$ cat src/rtl/ahb_dma_master.sv
// AHB-Lite block-copy initiator.
// One SINGLE read then one SINGLE write per word.
module ahb_dma_master #(
  parameter int          LEN_W     = 16,
  parameter logic [3:0]  HPROT_VAL = 4'b0011
) (
  input  logic             clk,
  input  logic             reset,
  input  logic             start,
  input  logic [31:0]      src_addr,
  input  logic [31:0]      dst_addr,
  input  logic [LEN_W-1:0] len,
  output logic             busy,
  output logic             done,
  output logic             error,
  output logic [LEN_W-1:0] words_done,
  output logic [31:0]      ahb_haddr_o,
  output logic             ahb_hwrite_o,
  output logic [2:0]       ahb_hsize_o,
  output logic [2:0]       ahb_hburst_o,
  output logic [3:0]       ahb_hprot_o,
  output logic [1:0]       ahb_htrans_o,
  output logic             ahb_hmastlock_o,
  output logic [31:0]      ahb_hwdata_o,
  input  logic             ahb_hready_i,
  input  logic             ahb_hresp_i,
  input  logic [31:0]      ahb_hrdata_i
);

  typedef enum logic [2:0] {
    IDLE, RD_ADDR, RD_DATA, WR_ADDR, WR_DATA, FINISH
  } state_t;

  state_t           state;
  state_t           state_nx;
  logic [31:0]      cur_src;
  logic [31:0]      cur_dst;
  logic [31:0]      rbuf;
  logic [LEN_W-1:0] len_q;
  logic [LEN_W-1:0] cnt;
  logic [LEN_W-1:0] cnt_inc;
  logic             err_q;
  logic             accept;

  assign cnt_inc = cnt + 1'b1;
  assign accept  = (state == IDLE) && start;

  // State register
  always_ff @(posedge clk) begin
    if (reset) state <= IDLE;
    else       state <= state_nx;
  end

  // Next-state logic; address phases hold until hready
  always_comb begin
    state_nx = state;
    unique case (state)
      IDLE:
        if (start)
          state_nx = (len == '0) ? FINISH : RD_ADDR;
      RD_ADDR:
        if (ahb_hready_i) state_nx = RD_DATA;
      RD_DATA:
        if (ahb_hready_i)
          state_nx = ahb_hresp_i ? FINISH : WR_ADDR;
      WR_ADDR:
        if (ahb_hready_i) state_nx = WR_DATA;
      WR_DATA:
        if (ahb_hready_i) begin
          if (ahb_hresp_i)          state_nx = FINISH;
          else if (cnt_inc == len_q) state_nx = FINISH;
          else                       state_nx = RD_ADDR;
        end
      FINISH:
        state_nx = IDLE;
      default:
        state_nx = IDLE;
    endcase
  end

  // Datapath: latch job, capture read data, advance pointers
  always_ff @(posedge clk) begin
    if (reset) begin
      cur_src <= '0;
      cur_dst <= '0;
      rbuf    <= '0;
      len_q   <= '0;
      cnt     <= '0;
      err_q   <= 1'b0;
    end else begin
      if (accept) begin
        cur_src <= {src_addr[31:2], 2'b00};
        cur_dst <= {dst_addr[31:2], 2'b00};
        len_q   <= len;
        cnt     <= '0;
        err_q   <= 1'b0;
      end
      if (state == RD_DATA && ahb_hready_i) begin
        if (ahb_hresp_i) err_q <= 1'b1;
        else             rbuf  <= ahb_hrdata_i;
      end
      if (state == WR_DATA && ahb_hready_i) begin
        if (ahb_hresp_i) begin
          err_q <= 1'b1;
        end else begin
          cnt     <= cnt_inc;
          cur_src <= cur_src + 32'd4;
          cur_dst <= cur_dst + 32'd4;
        end
      end
    end
  end

  // Bus outputs decode from registered state only
  always_comb begin
    ahb_hwrite_o = (state == WR_ADDR) || (state == WR_DATA);
    ahb_htrans_o = ((state == RD_ADDR) || (state == WR_ADDR))
                   ? 2'b10 : 2'b00;
    ahb_haddr_o  = ahb_hwrite_o ? cur_dst : cur_src;
  end

  assign ahb_hwdata_o    = rbuf;
  assign ahb_hsize_o     = 3'b010;
  assign ahb_hburst_o    = 3'b000;
  assign ahb_hprot_o     = HPROT_VAL;
  assign ahb_hmastlock_o = 1'b0;
  assign busy            = (state != IDLE);
  assign done            = (state == FINISH);
  assign error           = err_q;
  assign words_done      = cnt;

endmodule

$ cat config.mk
export PLATFORM = asap7
export DESIGN_NAME = ahb_dma_master
export DESIGN_NICKNAME = d
export VERILOG_FILES = /design/src/rtl/ahb_dma_master.sv
export SDC_FILE = /design/constraint.sdc
export NUM_CORES = 1
export LEC_CHECK = 0
export BUFFER_PORTS_ARGS = -buffer_cell BUFx3_ASAP7_75t_R
export CAP_MARGIN = 15
export CORE_MARGIN = 0.5
export CORE_UTILIZATION = 38
export CORNER = TC
export CTS_BUF_LIST = BUFx8_ASAP7_75t_R BUFx16f_ASAP7_75t_R
export CTS_CLUSTER_DIAMETER = 10
export DETAILED_ROUTE_END_ITERATION = 10
export PLACE_DENSITY = 0.58
export SLEW_MARGIN = 25
export SYNTH_ARGS = -nofsm -noshare
export SYNTH_HDL_FRONTEND = slang
export SYNTH_SLANG_ARGS = --single-unit
$ cat constraint.sdc
# times in ps, capacitances in fF
create_clock -name clk -period 1073 [get_ports clk]
set_clock_uncertainty 15 [all_clocks]
set_input_delay 214.6 -clock clk [delete_from_list [all_inputs] [get_ports clk]]
set_output_delay 214.6 -clock clk [all_outputs]
set_load 1 [all_outputs]
After elaboration in Yosys (flattened, before gate mapping)
Index checks and enable logic that the tools add are counted.
{"block": "word_totals", "register_bits": 132, "inputBits": 117, "out_inout_bits": 97, "word_cells": 58}
{"block": "op_classes", "n_addsub": 3, "n_eq_ne": 11, "mux": 26, "bitwise": 1, "n_reduce_logical": 10}
{"operator": "$mux W32", "n": 7}
{"operator": "$add A32 B3 Y32 const B", "n": 2}
{"operator": "$mux W16", "n": 3}
{"operator": "$mux W3", "n": 9}
{"operator": "$add A16 B1 Y16 const B", "n": 1}
{"operator": "$eq A16 B16 Y1", "n": 1}
{"operator": "$logic_not A16 Y1", "n": 1}
{"operator": "$pmux W3 S5", "n": 1}
{"operator": "$ne A2 B2 Y1 const B", "n": 5}
{"operator": "$eq A3 B2 Y1 const B", "n": 2}
{"operator": "$eq A3 B3 Y1 const B", "n": 2}
{"operator": "$mux W1", "n": 5}
{"operator": "$reduce_and A5 Y1", "n": 1}
{"operator": "$eq A3 B1 Y1 const B", "n": 1}
{"operator": "$logic_and A1 B1 Y1", "n": 3}
{"operator": "$logic_not A3 Y1", "n": 1}
{"operator": "$reduce_bool A3 Y1", "n": 1}
{"operator": "$logic_or A1 B1 Y1", "n": 2}
{"operator": "$mux W2", "n": 1}
{"operator": "$reduce_and A2 Y1", "n": 1}
{"operator": "$not A1 Y1", "n": 1}

Logic depth before layout (Yosys ltp)
Gate-level depths: netlist of run 1.
{"block": "depth", "ltp_word": 7, "ltp_mapped": 9, "mapped_depth_nobuf": 6}

Worst setup path after synthesis of run 1
OpenSTA, ideal clock, no wires.
{"block": "synth_path", "path_kind": "register -> output", "start": "register state[2]", "end": "output ahb_haddr_o[10]", "t_arrival_ps": 272.1, "t_required_ps": 843.4, "path_slack_ps": 571.3, "stages_incl_launch_ff": 7, "path_buffers": 1, "path_cell_list": "DFFHQNx1 INVx1 OR2x2 OA21x2 INVx1 BUFx2 OA21x2"}
{"block": "synth_via", "elab_chain_len": 3, "word_cells_on_any_way": 4, "classes_between": "eq/ne: 2; mux: 1; reduce/logical: 1"}
{"element": "start: declaration", "line": "34", "rtl": "state_t state;"}
{"element": "start signal: assignment", "line": "51", "rtl": "else state <= state_nx;"}
{"element": "$eq A3 B2 Y1 or $eq A3 B3 Y1 (tied branches)", "line": "116", "rtl": "ahb_hwrite_o = (state == WR_ADDR) || (state == WR_DATA);"}
{"element": "$logic_or A1 B1 Y1 (*)", "line": "116"}
{"element": "$mux W32 (*)", "line": "119", "rtl": "ahb_haddr_o = ahb_hwrite_o ? cur_dst : cur_src;"}
{"element": "end: declaration", "line": "17", "rtl": "output logic [31:0] ahb_haddr_o,"}
Mark *: on every way between the ends. The rest lies on a longest branch, timed or not.

Worst setup path after layout of run 1
{"block": "layout_path", "start": "register state[2]", "end": "output ahb_haddr_o[27]"}
Same word-level chain as after synthesis.

==> results of run 1 <==
placed cells by master, fill, tap and decap left out, types with 3 or more instances in the layout:
cell type,netlist,final
XOR2x2,7,7
NAND2x1,81,81
DFFHQNx1,132,132
AO221x1,12,12
AND5x1,3,3
OA21x2,80,80
OAI21x1,19,19
OR2x2,26,26
BUFx3,0,204
AO21x1,48,48
AO32x1,28,28
NAND3x1,4,4
OR4x2,3,3
OR5x1,11,11
XNOR2x2,17,17
OA211x2,65,65
NOR2x1,30,30
AOI21x1,46,46
TIELOx1,1,9
AND4x1,6,6
AND2x2,40,40
INVx6,0,5
TIEHIx1,1,3
BUFx16f,0,18
AND3x1,15,15
CKINVDCx6p67,0,3
OR3x1,45,45
AOI211x1,4,4
INVx1,110,109
OR4x1,28,28
OAI22x1,3,3
how the worst max path moves through the flow:
stage	end	slack, ps	cells past startpoint
2_1_floorplan	ahb_haddr_o[10]	571	6
3_3_place_gp	cur_src[27]	393	7
3_5_place_dp	cur_dst[31]	393	8
4_1_cts	ahb_haddr_o[27]	312	8
5_1_grt	ahb_haddr_o[27]	291	8
6_report	ahb_haddr_o[27]	310	8
synthesized netlist by cell type, types with 30 or more instances:
| library cell | count |
|---|---|
| BUFx2 | 85 |
| OR3x1 | 45 |
| AO21x1 | 48 |
| NOR2x1 | 30 |
| OA211x2 | 65 |
| INVx1 | 110 |
| DFFHQNx1 | 132 |
| AND2x2 | 40 |
| AOI21x1 | 46 |
| NAND2x1 | 81 |
| OA21x2 | 80 |
area by class of cell:
cell class / count / area, µm²
Inverter: 110 / 4.83
Clock buffer: 19 / 5.95
Timing Repair Buffer: 206 / 18.3
Fill cell: 1600 / 160
Tap cell: 128 / 3.73
Tie cell: 12 / 0.525
Clock inverter: 13 / 2.55
Sequential cell: 132 / 38.5
Multi-Input combinational cell: 629 / 65.7
routing by layer:
| metal | vias to the layer above | share of wire | global-route usage |
|---|---|---|---|
| M3 | 500 | 0.45 | 0.186 |
| M2 | 5001 | 0.43 | 0.255 |
| M7 | - | 0 | 0 |
| M5 | 0 | 0.035 | 0.0294 |
| M4 | 119 | 0.082 | 0.0284 |
| M6 | 0 | 0 | 0 |
| M1 | 3629 | - | - |
flip-flops by register name, indices dropped and copies added (netlist names):
name	count
ahb_hwdata_o	32
cur_dst	32
cur_src	32
len_q	16
words_done	16
state	3
error	1
logic make-up (layout without fill, tap and decap cells):
logic type	after synthesis	after routing	share of synthesized area
AOI/OAI and AO/OA	311	311	0.300
buffers and inverters	197	348	0.0978
xor gates and xnor gates	24	24	0.0333
and+or+nand+nor	294	294	0.235
DFF	132	132	0.333
other	2	12	0.000757
where the power goes:
group | internal (mW) | leakage, nW | switching [mW] | total (mW)
logic | 0.0428 | 93.2 | 0.0322 | 0.0751
clock network | 0.127 | 11.4 | 0.0840 | 0.211
registers | 0.159 | 29.4 | 0.0108 | 0.169
total | 0.328 | 134 | 0.127 | 0.455
through the flow:
stage          cell area, µm²  hold slack, ps
2_1_floorplan             116            37.2
3_3_place_gp              131            38.6
3_5_place_dp              131            39.2
4_1_cts                   140            39.4
5_1_grt                   140            42.0
6_report                  140            39.0
worst max-delay path: stages, from the launching register on:
cell and delay [ps]:
DFFHQNx1 74, INVx1 46, OR2x2 36, OA21x2 88
INVx1 68, BUFx3 57, NAND2x1 23, OA21x2 25
BUFx3 18
==> impl_metrics.sql, run 1 <==
INSERT INTO impl_metrics (metric_group, metric, value, unit) VALUES
('sta', 'final_hold_viol_count', '0', ''),
('placement', 'pre_cts_ws', '393', 'ps'),
('final_layout', 'drive_gt1_frac', '0.428', ''),
('sta', 'clock.fmax', '1.31', 'GHz'),
('drt', 'number_of_vias_in_the_routed_layout', '9249', ''),
('synth', 'yosysUniqueCellTypes', '34', ''),
('drt', 'wl_m2', '1240', 'µm'),
('worst_setup_path', 'crit_type', 'register to output pin', ''),
('worst_setup_path', 'worstSetupStartpointType', 'register', ''),
('synth', 'synth-seq-area-share', '0.333', ''),
('global_routing', 'number_of_global_route_vias_before_repair', '8475', ''),
('worst_setup_path', 'timing.critical_path.required', '843', 'ps'),
('sta', 'final-setup-viol-count', '0', ''),
('synth', 'ys_warnings', '1', ''),
('drt', 'via_per_inst', '7.41', ''),
('placement', 'hpwl', '1920', 'µm'),
('sta', 'fin_crit', '763', 'ps'),
('run_status', 'status', 'completed', ''),
('synth', 'netlist_top_cells_area', 'DFFHQNx1 33%, OA21x2 7.1%, OA211x2 6.6%, NAND2x1 6.1%, BUFx2 5.4%', ''),
('sta', 'worstMarginPinSlew', '225', 'ps'),
('floorplan', 'core.rowCount', '64', ''),
('worst_setup_path', 'crit_path_start', 'state[2]', ''),
('sta', 'period_utilisation_layout', '0.711', ''),
('cts', 'ctsHtreeMaxLevel', '4', ''),
('synth', 'synth.avg_cell_area', '0.120', 'µm²'),
('power_and_ir_drop', 'fin_total_pwr', '455', 'µW'),
('cts', 'post-cts-setup-buffers', '0', ''),
('drt', 'drc', '0', ''),
('final_layout', 'final-instance-count-excl-fill', '1249', ''),
('global_routing', 'grt_pass1_wl', '4400', 'µm'),
('drt', 'drtAntennaViolNets', '0', ''),
('cts', 'cts_root_buffer', 'BUFx8', ''),
('power_and_ir_drop', 'power.static_leakage', '134', 'nW'),
('drt', 'detail_route.iter0.violations', '227', ''),
('synth', 'yosys.area.top_type', 'DFFHQNx1', ''),
('floorplan', 'start_util', '0.385', ''),
('worst_setup_path', 'worst_ep_arrival_time', '534', 'ps'),
('cts', 'tritoncts', 'done', ''),
('cts', 'cts.reportedPaths.clkPinSlew', '17', 'ps'),
('synth', 'synth_top_cell_area_share', '0.333', ''),
('power_and_ir_drop', 'max-vdd-ir-drop', '1.39', 'mV'),
('worst_hold_path', 'hold_path_depth', '1', ''),
('worst_hold_path', 'hold_sp', 'cur_src[1]', ''),
('cts', 'clock_insertion_delay_at_the_later_pin_of_the_skew_report', '81', 'ps'),
('final_layout', 'final_net_count', '1225', ''),
('cts', 'cts_resized', '0', ''),
('sta', 'totalNegativeSetupSlack', '0', 'ps'),
('synth', 'postSynth.asyncResetShare', '0', ''),
('synth', 'synth_flop_type', 'DFFHQNx1', ''),
('drt', 'wl_per_cell', '2.30', 'µm'),
('floorplan', 'die-width', '18.4', 'µm'),
('worst_setup_path', 'endpoint_kind', 'output pin', ''),
('worst_setup_path', 'reg2reg_depth', '9', ''),
('worst_setup_path', 'r2r_end', 'cur_dst[8]', ''),
('drt', 'total_length_of_routed_m3_wires', '1300', 'µm'),
('sta', 'post-route-worst-setup-slack', '310', 'ps'),
('floorplan', 'io_pins', '214', ''),
('placement', 'numPlacedInstances', '1215', ''),
('cts', 'cts_inserted_buffers', '17', ''),
('global_routing', 'grt_overflow', '0', ''),
('power_and_ir_drop', 'power-per-cell-area', '3250', 'mW/mm²'),
('drt', 'firstDrtPassIters', '4', ''),
('synth', 'synth.ff_latch_count', '132', ''),
('worst_setup_path', 'worst_reg2reg_setup_slack', '471', 'ps'),
('flow_run', 'drv.max_cap_violation_count', '0', ''),
('final_layout', 'areaGrowthSynthToFinish', '21.2', '%'),
('placement', 'weighted_congestion_at_the_end_of_routability_driven_global_placement', '0.553', ''),
('global_routing', 'track_usage', '0.102', ''),
('synth', 'netlist_area', '116', 'µm²'),
('final_layout', 'postLayoutCoreUtil', '0.466', ''),
('drt', 'm4_length', '234', 'µm');
(Power assumes the default switching activity.)
==> run 2, diff against run 1 <==
clock period = 800 ps   (was 1073 ps; I/O delays follow)
==> run 2 against run 1 <==
- routed wire length up 0.28%
- worst hold slack better by 0.12 ps
- design area up 0.42%
- setup slack worse by 97 ps
- first-iteration DRC count down 4.8%
- via count up 1.2%
- non-clock buffer count up 4
- count of clock-buffer cells in the layout up 3
- largest cell class unchanged
==> impl_metrics.sql, run 2 (same netlist as run 1, synthesis figures left out) <==
INSERT INTO impl_metrics (metric_group, metric, value, unit) VALUES
('drt', 'firstDrtPassIters', '4', ''),
('floorplan', 'start_util', '0.385', ''),
('global_routing', 'number_of_global_route_vias_before_repair', '8640', ''),
('placement', 'hpwl', '1910', 'µm'),
('floorplan', 'fp.dieArea', '340', 'µm²'),
('final_layout', 'finalInstanceArea', '141', 'µm²'),
('worst_setup_path', 'crit_buf_inv', '4', ''),
('worst_setup_path', 'r2r_start', 'state[1]', ''),
('power_and_ir_drop', 'power-per-cell-area', '4400', 'mW/mm²'),
('cts', 'clock_insertion_delay_at_the_later_pin_of_the_skew_report', '79', 'ps'),
('sta', 'final_max_slew_viol_count', '0', ''),
('sta', 'final_hold_viol_count', '0', ''),
('final_layout', 'antenna_cells_inserted', '0', ''),
('worst_setup_path', 'timing.critical_path.required', '625', 'ps'),
('sta', 'clock.fmax', '1.70', 'GHz'),
('sta', 'fin_worst_hold_slack', '39.1', 'ps'),
('final_layout', 'areaGrowthSynthToFinish', '21.7', '%'),
('worst_setup_path', 'timing.critical_path.cells', 'INVx1, OR2x2, OA21x2, INVx1, BUFx6f, NAND2x1, OA21x2, BUFx3', ''),
('cts', 'ctsHtreeMaxLevel', '4', ''),
('final_layout', 'final-instance-count-excl-fill', '1253', ''),
('placement', 'weighted_congestion_at_the_end_of_routability_driven_global_placement', '0.558', ''),
('cts', 'cts_sinks', '132', ''),
('cts', 'cts_inserted_buffers', '17', ''),
('drt', 'drc', '0', ''),
('final_layout', 'layout_filler_cell_count', '1602', ''),
('placement', 'placement.io_buffers', '197', ''),
('placement', 'pre_cts_ws', '228', 'ps'),
('drt', 'wl_per_cell', '2.30', 'µm'),
('sta', 'final-setup-viol-count', '0', ''),
('drt', 'detail_route.iter0.violations', '216', ''),
('final_layout', 'postLayoutCoreUtil', '0.468', ''),
('final_layout', 'multiInputGateArea', '65.7', 'µm²'),
('run_status', 'status', 'completed', ''),
('final_layout', 'drive_gt1_frac', '0.429', ''),
('floorplan', 'die-width', '18.4', 'µm'),
('worst_setup_path', 'slowest_cell_on_crit_path', 'DFFHQNx1', ''),
('placement', 'postPlaceCellArea', '131', 'µm²'),
('floorplan', 'design.core.area', '300', 'µm²'),
('cts', 'cts_root_buffer', 'BUFx8', ''),
('global_routing', 'grt_pass1_wl', '4460', 'µm'),
('cts', 'post-cts-setup-buffers', '0', ''),
('flow_run', 'drv.max_cap_violation_count', '0', ''),
('cts', 'clock_path_buffers', '2', ''),
('worst_hold_path', 'hold_class', 'register to register', ''),
('power_and_ir_drop', 'max-vdd-ir-drop', '1.83', 'mV'),
('worst_setup_path', 'cp_max_fo', '19', ''),
('drt', 'via_per_inst', '7.47', ''),
('sta', 'totalNegativeSetupSlack', '0', 'ps'),
('cts', 'cts_resized', '0', ''),
('global_routing', 'track_usage', '0.103', ''),
('final_layout', 'area.sequential', '38.5', 'µm²'),
('worst_setup_path', 'crit_path_max_incr_delay', '74', 'ps'),
('worst_setup_path', 'crit_path_start', 'state[2]', ''),
('cts', 'tritoncts', 'done', ''),
('sta', 'post-route-worst-setup-slack', '213', 'ps'),
('sta', 'period_utilisation_layout', '0.734', ''),
('power_and_ir_drop', 'fin_total_pwr', '618', 'µW'),
('cts', 'cts.reportedPaths.clkPinSlew', '13', 'ps'),
('final_layout', 'final_net_count', '1229', ''),
('drt', 'number_of_vias_in_the_routed_layout', '9361', ''),
('worst_setup_path', 'worst_ep_arrival_time', '412', 'ps'),
('floorplan', 'core.rowCount', '64', ''),
('final_layout', 'final_common_cell', 'BUFx3', ''),
('sta', 'timing.slew.headroom', '0.339', ''),
('drt', 'drtAntennaViolNets', '0', ''),
('worst_setup_path', 'crit_type', 'register to output pin', ''),
('cts', 'postCtsHoldBufs', '0', ''),
('floorplan', 'io_pins', '214', ''),
('worst_setup_path', 'endpoint_kind', 'output pin', ''),
('global_routing', 'grt_overflow', '0', ''),
('worst_hold_path', 'hold_sp', 'cur_src[1]', ''),
('sta', 'fin_crit', '587', 'ps'),
('sta', 'worstMarginPinSlew', '212', 'ps'),
('worst_setup_path', 'worstSetupStartpointType', 'register', ''),
('power_and_ir_drop', 'power.static_leakage', '136', 'nW'),
('floorplan', 'die_height', '18.4', 'µm'),
('sta', 'rsz0062_at_grt', 'false', ''),
('drt', 'drt-total-wl', '2880', 'µm'),
('global_routing', 'grt_max_degree', '65', ''),
('worst_setup_path', 'path_delay_family', 'buffers and inverters', ''),
('final_layout', 'layout_common_cells', '204 x BUFx3, 132 x DFFHQNx1, 110 x INVx1, 81 x NAND2x1, 80 x OA21x2', ''),
('placement', 'numPlacedInstances', '1217', '');
-- run 2: changes by cell type in the layout (fill, tap and decap cells not counted), sizes merged --
cell     previous run  this run
BUF               225       232
CKINVDC             5         2
-- run 2: worst register-to-register path, stage delays in order (launching register included) --
cell      delay (ps)
DFFHQNx1          89
NAND2x1           22
OR4x1            111
NAND2x1          141
OAI22x1           30
AO32x1            38
AND2x2            20
-- run 2: cell type report --
| class | count | share of cell area |
|---|---|---|
| well taps | 128 | 0.0266 |
| clock inverters | 10 | 0.00944 |
| multi-input cells | 629 | 0.467 |
| flip-flops and latches | 132 | 0.274 |
| repair buffers | 210 | 0.137 |
| clock buffers | 22 | 0.0481 |
| inverters | 110 | 0.0343 |
| tie cells | 12 | 0.00373 |
-- run 2: where the power goes --
group	switching, mW	total, mW	internal, mW
logic	0.0437	0.102	0.0585
registers	0.0144	0.227	0.213
clock network	0.103	0.289	0.185
total	0.161	0.618	0.457
-- run 2: final timing paths --
path                          end  slack [ps]  cells past startpoint
setup / recovery  ahb_haddr_o[14]         213                      8
hold / removal         cur_src[1]          39                      1
setup reg to reg      cur_src[18]         327                      6
hold reg to reg        cur_src[1]          39                      1
-- run 2: routing by layer --
metal | GRT usage | part of all wire | vias up | routed length [µm]
M7 | 0 | 0 | - | 0
M6 | 0 | 0 | 0 | 0
M5 | 0.0288 | 0.033 | 2 | 94
M4 | 0.0273 | 0.082 | 133 | 237
M3 | 0.198 | 0.47 | 546 | 1350
M2 | 0.251 | 0.42 | 5043 | 1200
M1 | - | - | 3637 | -
